File: config.mk
export PLATFORM = asap7
export DESIGN_NAME = fir_coeff_sched_flat
export DESIGN_NICKNAME = d
export VERILOG_FILES = /design/src/rtl/fir_coeff_sched_if.sv /design/src/rtl/fir_coeff_sched.sv /design/src/flat_wrapper.sv
export SDC_FILE = /design/constraint.sdc
export NUM_CORES = 1
export LEC_CHECK = 0
export ABC_AREA = 1
export BUFFER_PORTS_ARGS = -buffer_cell BUFx2_ASAP7_75t_R
export CORE_MARGIN = 2
export CORE_UTILIZATION = 30
export CORNER = BC
export CTS_CLUSTER_DIAMETER = 30
export DETAILED_ROUTE_END_ITERATION = 10
export RECOVER_POWER = 25
export SLEW_MARGIN = 30
export SYNTH_ARGS = -nofsm -noshare
export SYNTH_HDL_FRONTEND = slang
export SYNTH_SLANG_ARGS = --single-unit
File: constraint.sdc
# times in ps, capacitances in fF
create_clock -name CLK -period 430 [get_ports CLK]
set_input_delay 86 -clock CLK [delete_from_list [all_inputs] [get_ports CLK]]
set_output_delay 86 -clock CLK [all_outputs]
set_load 1 [all_outputs]
File: src/rtl/fir_coeff_sched_if.sv
// Coefficient-load and sample streams between a data source and fir_coeff_sched.
// The source side is the master; the controller is the slave.
interface fir_coeff_sched_if #(
    parameter int NB = 11
);
    logic          CFG_START;
    logic          CFG_VALID;
    logic [NB-1:0] CFG_DATA;
    logic          CFG_READY;
    logic [NB-1:0] DIN;
    logic          VIN;
    logic          DIN_READY;

    modport master (
        output CFG_START, CFG_VALID, CFG_DATA, DIN, VIN,
        input  CFG_READY, DIN_READY
    );

    modport slave (
        input  CFG_START, CFG_VALID, CFG_DATA, DIN, VIN,
        output CFG_READY, DIN_READY
    );
endinterface

File: src/rtl/fir_coeff_sched.sv
// Coefficient loader and sequencer for an ORDER-th order FIR: shadow load, atomic commit, flush, run.
// Define FIR_CTRL_TIMEOUT_EN to abort a stalled load after TIMEOUT idle cycles and raise a sticky ERR.
module fir_coeff_sched #(
    parameter int NB      = 11,
    parameter int ORDER   = 8,
    parameter int TIMEOUT = 64
) (
    input  logic                    CLK,
    input  logic                    RST_n,
    fir_coeff_sched_if.slave        bus,
    output logic [NB-1:0]           DOUT_FIR,
    output logic                    VOUT_FIR,
    output logic [(ORDER+1)*NB-1:0] H_FLAT,
    output logic                    LOADED,
    output logic [1:0]              STATE_O,
    output logic                    ERR
);
    localparam int IW = $clog2(ORDER + 1);

    typedef enum logic [1:0] {
        S_IDLE  = 2'd0,
        S_LOAD  = 2'd1,
        S_FLUSH = 2'd2,
        S_RUN   = 2'd3
    } state_t;

    if (TIMEOUT < 1) begin : g_bad_timeout
        $error("fir_coeff_sched: TIMEOUT must be at least 1");
    end

    state_t        state, state_nxt;
    logic [NB-1:0] shadow [ORDER+1];
    logic [IW-1:0] idx;
    logic [IW:0]   flush_cnt;
    logic          cfg_ready_q;
    logic          loaded_q;
    logic          err_q;
    logic          accept, last_word, abort, pass;

    assign accept    = bus.CFG_VALID & cfg_ready_q;
    assign last_word = accept && (idx == IW'(ORDER));

`ifdef FIR_CTRL_TIMEOUT_EN
    localparam int GW = $clog2(TIMEOUT + 1);
    logic [GW-1:0] gap_cnt;

    always_ff @(posedge CLK or negedge RST_n) begin
        if (!RST_n) begin
            gap_cnt <= '0;
            err_q   <= 1'b0;
        end else begin
            if (state != S_LOAD || accept) gap_cnt <= '0;
            else                           gap_cnt <= gap_cnt + 1'b1;
            if (abort) err_q <= 1'b1;
        end
    end

    assign abort = (state == S_LOAD) && !accept && (gap_cnt == GW'(TIMEOUT - 1));
`else
    assign abort = 1'b0;
    assign err_q = 1'b0;
`endif

    // NOTE: every signal driven here gets a default first, so no path can infer a latch.
    always_comb begin
        state_nxt = state;
        unique case (state)
            S_IDLE:  if (bus.CFG_START) state_nxt = S_LOAD;
            S_LOAD: begin
                if (last_word)  state_nxt = S_FLUSH;
                else if (abort) state_nxt = loaded_q ? S_RUN : S_IDLE;
            end
            S_FLUSH: if (flush_cnt == (IW+1)'(1)) state_nxt = S_RUN;
            S_RUN:   if (bus.CFG_START) state_nxt = S_LOAD;
            default: state_nxt = S_IDLE;
        endcase
    end

    // NOTE: sequential state uses non-blocking assignments so all registers sample pre-edge values.
    always_ff @(posedge CLK or negedge RST_n) begin
        if (!RST_n) begin
            state       <= S_IDLE;
            cfg_ready_q <= 1'b0;
            idx         <= '0;
            flush_cnt   <= '0;
            loaded_q    <= 1'b0;
            H_FLAT      <= '0;
            // NOTE: the shadow bank is reset because a reset must discard any partial load.
            for (int i = 0; i <= ORDER; i++) shadow[i] <= '0;
        end else begin
            state       <= state_nxt;
            cfg_ready_q <= (state_nxt == S_LOAD);

            if (state != S_LOAD && state_nxt == S_LOAD) idx <= '0;
            else if (accept) idx <= last_word ? '0 : idx + 1'b1;

            if (abort) begin
                for (int i = 0; i <= ORDER; i++) shadow[i] <= '0;
            end else if (accept) begin
                shadow[idx] <= bus.CFG_DATA;
            end

            // The last word goes straight into H_FLAT so the whole set lands on one edge.
            if (last_word) begin
                for (int i = 0; i < ORDER; i++) H_FLAT[i*NB +: NB] <= shadow[i];
                H_FLAT[ORDER*NB +: NB] <= bus.CFG_DATA;
                loaded_q  <= 1'b1;
                flush_cnt <= (IW+1)'(ORDER + 1);
            end else if (state == S_FLUSH) begin
                flush_cnt <= flush_cnt - 1'b1;
            end
        end
    end

    // A reload started from RUN keeps the old coefficients serving samples until commit.
    assign pass          = (state == S_RUN) || (state == S_LOAD && loaded_q);
    assign bus.DIN_READY = pass;
    assign bus.CFG_READY = cfg_ready_q;
    assign VOUT_FIR      = pass ? bus.VIN : (state == S_FLUSH);
    assign DOUT_FIR      = (pass && bus.VIN) ? bus.DIN : '0;
    assign LOADED        = loaded_q;
    assign STATE_O       = state;
    assign ERR           = err_q;
endmodule

File: src/flat_wrapper.sv
// flat-port wrapper written by rule: the top's interface ports become plain ports
module fir_coeff_sched_flat 
#(
    parameter int NB      = 11,
    parameter int ORDER   = 8,
    parameter int TIMEOUT = 64
)
  (CLK, RST_n, DOUT_FIR, VOUT_FIR, H_FLAT, LOADED, STATE_O, ERR, bus_CFG_START, bus_CFG_VALID, bus_CFG_DATA, bus_DIN, bus_VIN, bus_CFG_READY, bus_DIN_READY);
  fir_coeff_sched_if #(.NB(NB)) bus_i ();
  input  logic CLK;
  input  logic RST_n;
  output logic [NB-1:0] DOUT_FIR;
  output logic VOUT_FIR;
  output logic [(ORDER+1)*NB-1:0] H_FLAT;
  output logic LOADED;
  output logic [1:0] STATE_O;
  output logic ERR;
  input wire logic [$bits(bus_i.CFG_START)-1:0] bus_CFG_START;
  input wire logic [$bits(bus_i.CFG_VALID)-1:0] bus_CFG_VALID;
  input wire logic [$bits(bus_i.CFG_DATA)-1:0] bus_CFG_DATA;
  input wire logic [$bits(bus_i.DIN)-1:0] bus_DIN;
  input wire logic [$bits(bus_i.VIN)-1:0] bus_VIN;
  output wire logic [$bits(bus_i.CFG_READY)-1:0] bus_CFG_READY;
  output wire logic [$bits(bus_i.DIN_READY)-1:0] bus_DIN_READY;
  assign bus_i.CFG_START = bus_CFG_START;
  assign bus_i.CFG_VALID = bus_CFG_VALID;
  assign bus_i.CFG_DATA = bus_CFG_DATA;
  assign bus_i.DIN = bus_DIN;
  assign bus_i.VIN = bus_VIN;
  assign bus_CFG_READY = bus_i.CFG_READY;
  assign bus_DIN_READY = bus_i.DIN_READY;
  fir_coeff_sched #(.NB(NB), .ORDER(ORDER), .TIMEOUT(TIMEOUT)) u_core (.CLK(CLK), .RST_n(RST_n), .bus(bus_i), .DOUT_FIR(DOUT_FIR), .VOUT_FIR(VOUT_FIR), .H_FLAT(H_FLAT), .LOADED(LOADED), .STATE_O(STATE_O), .ERR(ERR));
endmodule
==> impl_results.md, run 1 <==
- CTS H-tree depth: 4
- Largest net degree at the start of global routing: 90
- Slew headroom: 0.0876
- ANT nets after route: 0
- Period minus WS final: 294 ps
- CTS tree: done
- Pwr Total: just under 3 mW
- Pins Over Slew Limit: 0
- Chip width: 25.0 um
- DRT iter0 DRCs: 197
- CP startpoint kind: flip-flop
- Antenna diodes: 0
- Layout Skew: approximately 5.3 ps
- Area growth syn-to-layout: 19.2%
- Setup CP Type: reg2out
- Register area share after synthesis: 0.576
- Clk buf depth: 2
- Static Leak: 65.9 nW
- XOR/XNOR Fraction of Synth Area: 0.00244
- Area after DPL: around 150 sq um
- Proportion of layout cells with a drive suffix above 1: 0.181
- Reg clk slew, reported paths: ~25 ps
- Hold Buf Count CTS: 0
- Asr flop ratio synth: 1.00
- Top-Level Pins: between 100 and 150
- Pre-antenna DRT Iters: 4
- Sum Neg Setup Slack: 0 ps
- Fill count: around 2,100
- Fmax: ~3400 MHz
- Net Sw Power: 1.02 mW
- Synth Flop Type: DFFASRHQNx1
- Status: finished clean
- Vias: between 8,000 and 9,000
- Post-Syn Area: 132 sq um
- Die Area: between 600 and 700 sq um
- Tightest Pin Transition: 292 ps
- CTS Buf Count: 17
- Slowest cell on crit path: DFFASRHQNx1
- Die height: 25.0 um
- Worst-path cell chain: INVx2, OA21x2, AND3x1, BUFx2
- Vias in the first global route: 7,624
- Mean Syn Cell Area: 0.157 sq um
- Most frequent cells in the layout: DFFASRHQNx1 (200), TIEHIx1 (200), AO21x1 (178)
- Final Non-Filler Cells: 1,328
- Post-route DRC: 0
- Final global-route overflow total: 0
- Power Dens Cells: 18,400 nW/um^2
- Hold Fails Final Rpt: 0
- GP Congestion: 0.546
- Clock tree sinks: 200
- RSZ-0062 raised after global routing: no
- Fin Hold WS: 33.0 ps
- HPWL Detailed: around 2100 um
- Peak supply drop: 0.00444 V
- Adder-cell area share of the yosys netlist: 0
- Register area: 75.8 sq um
- CP Max Fanout: 13
- # setup viols final: 0
- Largest family of logic cells by synthesized area: compound AO/OA/AOI/OAI gates
- Crit. End Element: output port
- Yosys reg bits: 200
- Final Cycle Share: 0.683
- Root Buffer: BUFx4
- Cells after DPL: 1,295
- Logic pwr share: 0.357
- Compound-Gate Fraction of Synth Area: 0.218
- Worst Path Required: approximately 340 ps
- Worst Path Arrival: 208 ps
- Core Rows: 77
- Simple-Gate Fraction of Synth Area: 0.112
- Nets@finish: 1,188
- Max incr delay on CP: 53 ps
- First-pass GRT wire length: about 4500 um
- CTS resizes: 0
- Number of vias per cell: 6.34
- Area of the multi-input gates: 43.8 sq um
- R2R cell count: 4
- Sw frac: 0.353
- Worst-Skew Late Latency: 66 ps
- I/O Buffers: 142
- Yosys warns: 1
- Total Wirelength: 2970 um
- Max-Cap Viols: 0
- Drt wl/cell: 2.23 um
- Flop pwr share: 0.449
- Core Area: around 430 sq um
- Clock share of power: 0.194
- Design Area, Final: 157 sq um
- Min-delay worst type: in2async
- Starting density of the core: 0.303
- Cell count after synthesis: 840
- Synth cell types: 27
- Post-CTS setup buffer count: 0
- Pint: 1.87 mW
- Total track usage: 0.0582
logic make-up after synthesis:
| logic type | after synthesis |
|---|---|
| xor gates and xnor gates | 2 |
| DFF | 200 |
| and+or+nand+nor | 163 |
| other | 2 |
| buffers and inverters | 181 |
| AOI/OAI and AO/OA | 292 |
final timing paths:
path	from	endpoint	slack, ps
max in group asynchronous	RST_n	u_core.H_FLAT[82]$_DFFE_PN0P_	184
setup / recovery	u_core.STATE_O[1]$_DFF_PN0_	DOUT_FIR[1]	136
setup reg to reg	u_core.bus.CFG_READY$_DFF_PN0_	u_core.shadow[60]$_DFFE_PN0P_	163
hold reg to reg	u_core.LOADED$_DFFE_PN0P_	u_core.LOADED$_DFFE_PN0P_	38
min in group CLK	u_core.LOADED$_DFFE_PN0P_	u_core.LOADED$_DFFE_PN0P_	38
hold / removal	RST_n	u_core.H_FLAT[40]$_DFFE_PN0P_	33
critical path, delay by kind of cell (launching register included):
| kind | cells | cell delay (ps) |
|---|---|---|
| buffers and inverters | 2 | 30 |
| DFF | 1 | 53 |
| AOI/OAI and AO/OA | 1 | 33 |
| and+or+nand+nor | 1 | 23 |
stage by stage:
step | utilization | setup WS, ps
2_1_floorplan | - | 214
3_3_place_gp | 0.346 | 119
3_5_place_dp | 0.346 | 116
4_1_cts | 0.361 | 134
5_1_grt | 0.361 | 128
6_report | 0.361 | 136
metal layers:
layer / part of all wire / track usage / wire length [um] / up-vias
M2: 0.40 / 0.136 / 1190 / 4805
M1: - / - / - / 3102
M5: 0.022 / 0.0104 / 66 / 0
M6: 0 / 0 / 0 / 0
M4: 0.10 / 0.0283 / 297 / 79
M7: 0 / 0 / 0 / -
M3: 0.48 / 0.111 / 1420 / 427
power by group through the flow:
stage | sequential [mW] | clock (mW) | combinational [mW]
global placement | 1.31 | 0 | 1.04
global route | 1.31 | 0.592 | 1.10
finish | 1.29 | 0.561 | 1.03
floorplan | 1.29 | 0 | 0.750
CTS | 1.30 | 0.571 | 1.05
detailed placement | 1.31 | 0 | 1.05
cell type report:
class,instances,area share
Inverter,130,0.0367
Tie cell,201,0.0560
Clock inverter,15,0.0217
Tap cell,154,0.0286
Multi-Input combinational cell,457,0.279
Timing Repair Buffer,154,0.0731
Clock buffer,17,0.0215
Sequential cell,200,0.483
Yosys cell counts (3+ instances only):
library cell  number  area share
INVx1            126       0.042
DFFASRHQNx1      200        0.58
NAND2x1           23       0.015
BUFx2             15      0.0083
AO21x1           178        0.12
NAND3x1            4      0.0049
AOI21x1            9      0.0080
INVx2              3      0.0013
OAI21x1           93       0.082
BUFx12f            9       0.018
NOR2x1           111       0.074
AND3x1            14      0.0093
AO21x2            11      0.0085
AND2x2             4      0.0027
BUFx4f             9      0.0080
BUFx3             16       0.011
registers in the layout (all words and copies together), names as in the netlist:
| register | cells |
|---|---|
| u_core.STATE_O | 2 |
| u_core.LOADED | 1 |
| u_core.shadow | 88 |
| u_core.H_FLAT | 99 |
| u_core.idx | 4 |
| u_core.flush_cnt | 5 |
| u_core.bus.CFG_READY | 1 |
Power figures use the tool's default switching activity.
==> run 2: changes to the inputs <==
- clock period: 430 -> 280 ps (I/O delays scaled with it)
==> impl_results.md, run 2 (synthesized netlist as in run 1, its figures left out) <==
- # setup viols final: 0 (unchanged)
- Clock share of power: 0.196 (+0.002)
- Clk buf depth: 2 (unchanged)
- DRT iter0 DRCs: 221 (+12%)
- Starting density of the core: 0.303 (unchanged)
- Area growth syn-to-layout: 19.5%
- I/O Buffers: 142 (unchanged)
- Worst Path Arrival: 209 ps (+2 ps)
- Peak supply drop: 0.00668 V (+50%)
- Post-route DRC: 0 (unchanged)
- Pins Over Slew Limit: 0 (unchanged)
- First-pass GRT wire length: 4580 um (+1.0%)
- Proportion of layout cells with a drive suffix above 1: 0.192 (+0.0110)
- Post-placement setup slack: 39.1 ps (-77.1 ps)
- Largest net degree at the start of global routing: 43 (-52%)
- WP buf/inv: 2 (unchanged)
- Worst-path cell chain: INVx2, OA21x2, AND3x1, BUFx2
- HPWL Detailed: 2120 um (+2.4%)
- Final Cycle Share: 0.948
- M3 GRT Util: 0.111 (unchanged)
- Period minus WS final: about 270 ps
- ANT nets after route: 0 (unchanged)
- Fin Hold WS: 22.5 ps (-10.5 ps)
- Core Rows: 77 (unchanged)
- Largest Register: u_core.H_FLAT
- Setup ws final: 14.6 ps (-122 ps)
- Fmax: between 3000 and 4000 MHz
- Hold Buf Count CTS: 0 (unchanged)
- Cells after DPL: 1,311 (+1.2%)
- CP startpoint kind: flip-flop
- Vias: 8,609 (+2.3%)
- Number of vias per cell: 6.41 (+1.1%)
- Die height: 25.0 um (unchanged)
- Net Sw Power: 1.51 mW (+48%)
- Flop pwr share: 0.445 (-0.004)
- Crit. End Element: output port
- Most frequent cells in the layout: DFFASRHQNx1 (200), TIEHIx1 (200), AO21x1 (178)
- Static Leak: 68.3 nW (+3.7%)
- Top-Level Pins: 144 (unchanged)
- GP Congestion: 0.549 (+0.51%)
- Setup slack, reg-to-reg: 58 ps (-106 ps)
- Total Wirelength: 3020 um (+1.9%)
- Top Registers: u_core.H_FLAT: 99 flops, u_core.shadow: 88 flops, u_core.flush_cnt: 5 flops
- Drt wl/cell: 2.25 um (+0.68%)
- Logic pwr share: 0.359 (+0.002)
- Hold Fails Final Rpt: 0 (unchanged)
- GRT M4 Usage: 0.0265 (-0.00180)
- Sum Neg Setup Slack: 0 ps (unchanged)
- Worst Path Required: 224 ps (-120 ps)
- Setup CP Type: reg2out
- Pint: 2.95 mW (+58%)
- RSZ-0062 raised after global routing: no
- Sw frac: 0.338 (-0.0146)
- Max-Cap Viols: 0 (unchanged)
- Power Dens Cells: 28,300 nW/um^2 (+54%)
- Nets@finish: 1,204 (+1.3%)
- CP top delay family: flip-flops
- Pre-antenna DRT Iters: 4 (unchanged)
- Final global-route overflow total: 0 (unchanged)
- Worst-Skew Late Latency: 66 ps (about the same)
- CTS tree: done
- Tightest Pin Transition: 138 ps (-154 ps)
- Max incr delay on CP: 53 ps (about the same)
- Slew headroom: 0.569 (+0.482)
- CTS Buf Count: 17 (unchanged)
- Root Buffer: BUFx4
- Layout Skew: 5.05 ps (-0.290 ps)
- Min-delay worst type: in2reg
- Reg clk slew, reported paths: 15 ps (-10 ps)
- Post-CTS setup buffer count: 0 (unchanged)
- Clock tree sinks: 200 (unchanged)
- Die Area: 623 sq um (unchanged)
- Max FFs per register: 99 (unchanged)
- Status: finished clean
- GRT Max-Usage Layer: M2
- Slowest cell on crit path: DFFASRHQNx1
- Core Area: 434 sq um (unchanged)
- Total track usage: 0.0596 (+0.00143)
- Final Non-Filler Cells: 1,344 (+1.2%)
- Chip width: 25.0 um (unchanged)
- M2 Track Usage GR: 0.140 (+0.00395)
- Vias in the first global route: 7,768 (+1.9%)
- CTS H-tree depth: 4 (unchanged)
- CP Max Fanout: 13 (unchanged)
- CTS resizes: 0 (unchanged)
- Antenna diodes: 0 (unchanged)
run 2: worst reg2reg max path, stage delays in order (launching register included):
cell and delay, ps:
DFFASRHQNx1 53, INVx1 29, NOR2x1 47, NAND2x1 70
OAI21x1 16
run 2: per-stage QoR:
stage	cell area [sq um]	power, mW	util
6_report	157	4.46	0.362
5_1_grt	157	4.65	0.362
4_1_cts	158	4.52	0.363
3_5_place_dp	152	3.64	0.350
3_3_place_gp	152	3.63	0.350
2_1_floorplan	140	3.13	-
run 2: final timing paths:
| path | from | end | cells after the start |
|---|---|---|---|
| max | u_core.STATE_O[1]$_DFF_PN0_ | DOUT_FIR[9] | 4 |
| min | bus_CFG_START | u_core.STATE_O[1]$_DFF_PN0_ | 4 |
| max reg2reg | u_core.idx[0]$_DFFE_PN0P_ | u_core.shadow[23]$_DFFE_PN0P_ | 4 |
| min reg2reg | u_core.LOADED$_DFFE_PN0P_ | u_core.LOADED$_DFFE_PN0P_ | 1 |
| max in group asynchronous | RST_n | u_core.shadow[12]$_DFFE_PN0P_ | 3 |
| min in group asynchronous | RST_n | u_core.H_FLAT[22]$_DFFE_PN0P_ | 2 |
run 2: final cells by class:
class,instances,area (sq um)
repair buffers,170,13.2
clock inverters,10,1.17
inverters,130,5.76
flip-flops and latches,200,75.8
fillers,2127,277
multi-input cells,457,43.8
clock buffers,22,4.36
tie cells,201,8.79
well taps,154,4.49
run 2: routing by layer:
metal  up-vias  part of all wire  wire length [um]
M2        4884              0.40              1220
M6           0                 0                 0
M7           -                 0                 0
M5           0             0.033               100
M1        3134                 -                 -
M4         119             0.096               290
M3         472              0.47              1420
run 2: power groups by stage:
stage	clock network, mW	registers, mW	logic, mW
3_3_place_gp	0	2.01	1.61
3_5_place_dp	0	2.01	1.63
4_1_cts	0.891	1.99	1.64
5_1_grt	0.924	2.01	1.71
6_report	0.874	1.98	1.60
2_1_floorplan	0	1.98	1.15
==> run 3: changes to the inputs <==
- CTS_BUF_LIST: default -> BUFx8_ASAP7_75t_R
==> impl_results.md, run 3 (synthesized netlist as in run 1, its figures left out) <==
- Status: finished clean
- Hold Buf Count CTS: 0 (unchanged)
- Post-placement setup slack: 39.1 ps (unchanged)
- Total track usage: 0.0597 (+0.0000855)
- Max FFs per register: 99 (unchanged)
- Top Registers: u_core.H_FLAT: 99 flops, u_core.shadow: 88 flops, u_core.flush_cnt: 5 flops
- Peak supply drop: 0.00662 V (-0.87%)
- Most frequent cells in the layout: DFFASRHQNx1 (200), TIEHIx1 (200), AO21x1 (178)
- Starting density of the core: 0.303 (unchanged)
- Core Area: 434 sq um (unchanged)
- CTS tree: done
- Clock tree sinks: 200 (unchanged)
- Tightest Pin Transition: 139 ps (+0.944 ps)
- Final Cycle Share: 0.900 (-0.0482)
- Core Rows: 77 (unchanged)
- Area growth syn-to-layout: 18.9%
- Clk buf depth: 2 (unchanged)
- # setup viols final: 0 (unchanged)
- Power Dens Cells: 27,700 nW/um^2 (-2.2%)
- GP Congestion: 0.549 (unchanged)
- Hold Fails Final Rpt: 0 (unchanged)
- Pre-antenna DRT Iters: 4 (unchanged)
- I/O Buffers: 142 (unchanged)
- Period minus WS final: 252 ps (-13.5 ps)
- Area after DPL: 152 sq um (unchanged)
- Setup CP Type: reg2out
- R2R cell count: 4 (unchanged)
- Max-Cap Viols: 0 (unchanged)
- Chip width: 25.0 um (unchanged)
- Vias in the first global route: 7,770 (+0.026%)
- Largest net degree at the start of global routing: 43 (unchanged)
- Post-CTS setup buffer count: 0 (unchanged)
- HPWL Detailed: 2120 um (unchanged)
- Slew headroom: 0.567 (-0.00295)
- Post-route DRC: 0 (unchanged)
- First-pass GRT wire length: 4580 um (about the same)
- Static Leak: 67.2 nW (-1.5%)
- CTS H-tree depth: 4 (unchanged)
- Setup ws final: 28.1 ps (+13.5 ps)
- Worst-Skew Late Latency: 51 ps (-15 ps)
- Worst Path Arrival: 196 ps (-13 ps)
- Nets@finish: 1,203 (-0.083%)
- Total Wirelength: 3020 um (about the same)
- Crit. End Element: output port
- Final global-route overflow total: 0 (unchanged)
- Sum Neg Setup Slack: 0 ps (unchanged)
- CTS resizes: 0 (unchanged)
- Min-delay worst type: in2async
- Largest Register: u_core.H_FLAT
- Vias: 8,601 (-0.093%)
- Die Area: 623 sq um (unchanged)
- DRT iter0 DRCs: 227 (+2.7%)
- Drt wl/cell: 2.25 um (+0.17%)
- Number of vias per cell: 6.40 (about the same)
- Root Buffer: BUFx8
- ANT nets after route: 0 (unchanged)
- Fmax: 3970 MHz (+5.4%)
- CTS Buf Count: 17 (unchanged)
- CP startpoint kind: flip-flop
- Design Area, Final: 157 sq um (-0.52%)
- Antenna diodes: 0 (unchanged)
- Die height: 25.0 um (unchanged)
- Proportion of layout cells with a drive suffix above 1: 0.192 (-0.000679)
- Pins Over Slew Limit: 0 (unchanged)
- Layout Skew: 4.19 ps (-0.856 ps)
- Worst Path Required: 224 ps (about the same)
- Reg clk slew, reported paths: 16 ps (about the same)
- CP Max Fanout: 13 (unchanged)
- Top-Level Pins: 144 (unchanged)
- RSZ-0062 raised after global routing: no
run 3: cell type report:
class	count	area [sq um]
clock inverters	12	1.28
inverters	130	5.76
tie cells	201	8.79
multi-input cells	457	43.8
well taps	154	4.49
flip-flops and latches	200	75.8
repair buffers	169	13.1
clock buffers	20	3.50
fillers	2127	278
run 3: metal layers:
metal	GRT usage	routed length, um	vias to the layer above
M4	0.0270	294	114
M7	0	0	-
M3	0.111	1410	460
M2	0.139	1210	4895
M1	-	-	3132
M6	0	0	0
M5	0.0169	106	0
run 3: power breakdown:
| group | switching (mW) | leakage, nW | internal [mW] |
|---|---|---|---|
| Clock | 0.404 | 3.86 | 0.350 |
| Sequential | 0.251 | 23.5 | 1.73 |
| Combinational | 0.842 | 39.8 | 0.761 |
| Total | 1.50 | 67.2 | 2.84 |
run 3: through the flow:
stage          hold WS (ps)  utilization  total power, mW  std cells
2_1_floorplan          36.0            -             3.13       1039
3_3_place_gp           37.8        0.350             3.63       1311
3_5_place_dp           37.6        0.350             3.64       1311
4_1_cts                15.1        0.361             4.39       1343
5_1_grt                28.1        0.360             4.52       1343
6_report               27.8        0.360             4.34       1343
run 3: final timing paths:
kind / start / endpoint / slack [ps]
worst max-delay path: u_core.STATE_O[1]$_DFF_PN0_ / DOUT_FIR[9] / 28
worst min-delay path: RST_n / u_core.H_FLAT[22]$_DFFE_PN0P_ / 28
worst max register to register: u_core.idx[0]$_DFFE_PN0P_ / u_core.shadow[23]$_DFFE_PN0P_ / 57
worst min register to register: u_core.LOADED$_DFFE_PN0P_ / u_core.LOADED$_DFFE_PN0P_ / 38
max in group asynchronous: RST_n / u_core.shadow[18]$_DFFE_PN0P_ / 134
min in group CLK: bus_CFG_START / u_core.STATE_O[1]$_DFF_PN0_ / 37
run 3: critical path, cell delays in order, from the launching register on:
cell         delay (ps)
DFFASRHQNx1          53
INVx2                17
OA21x2               33
AND3x1               23
BUFx2                15
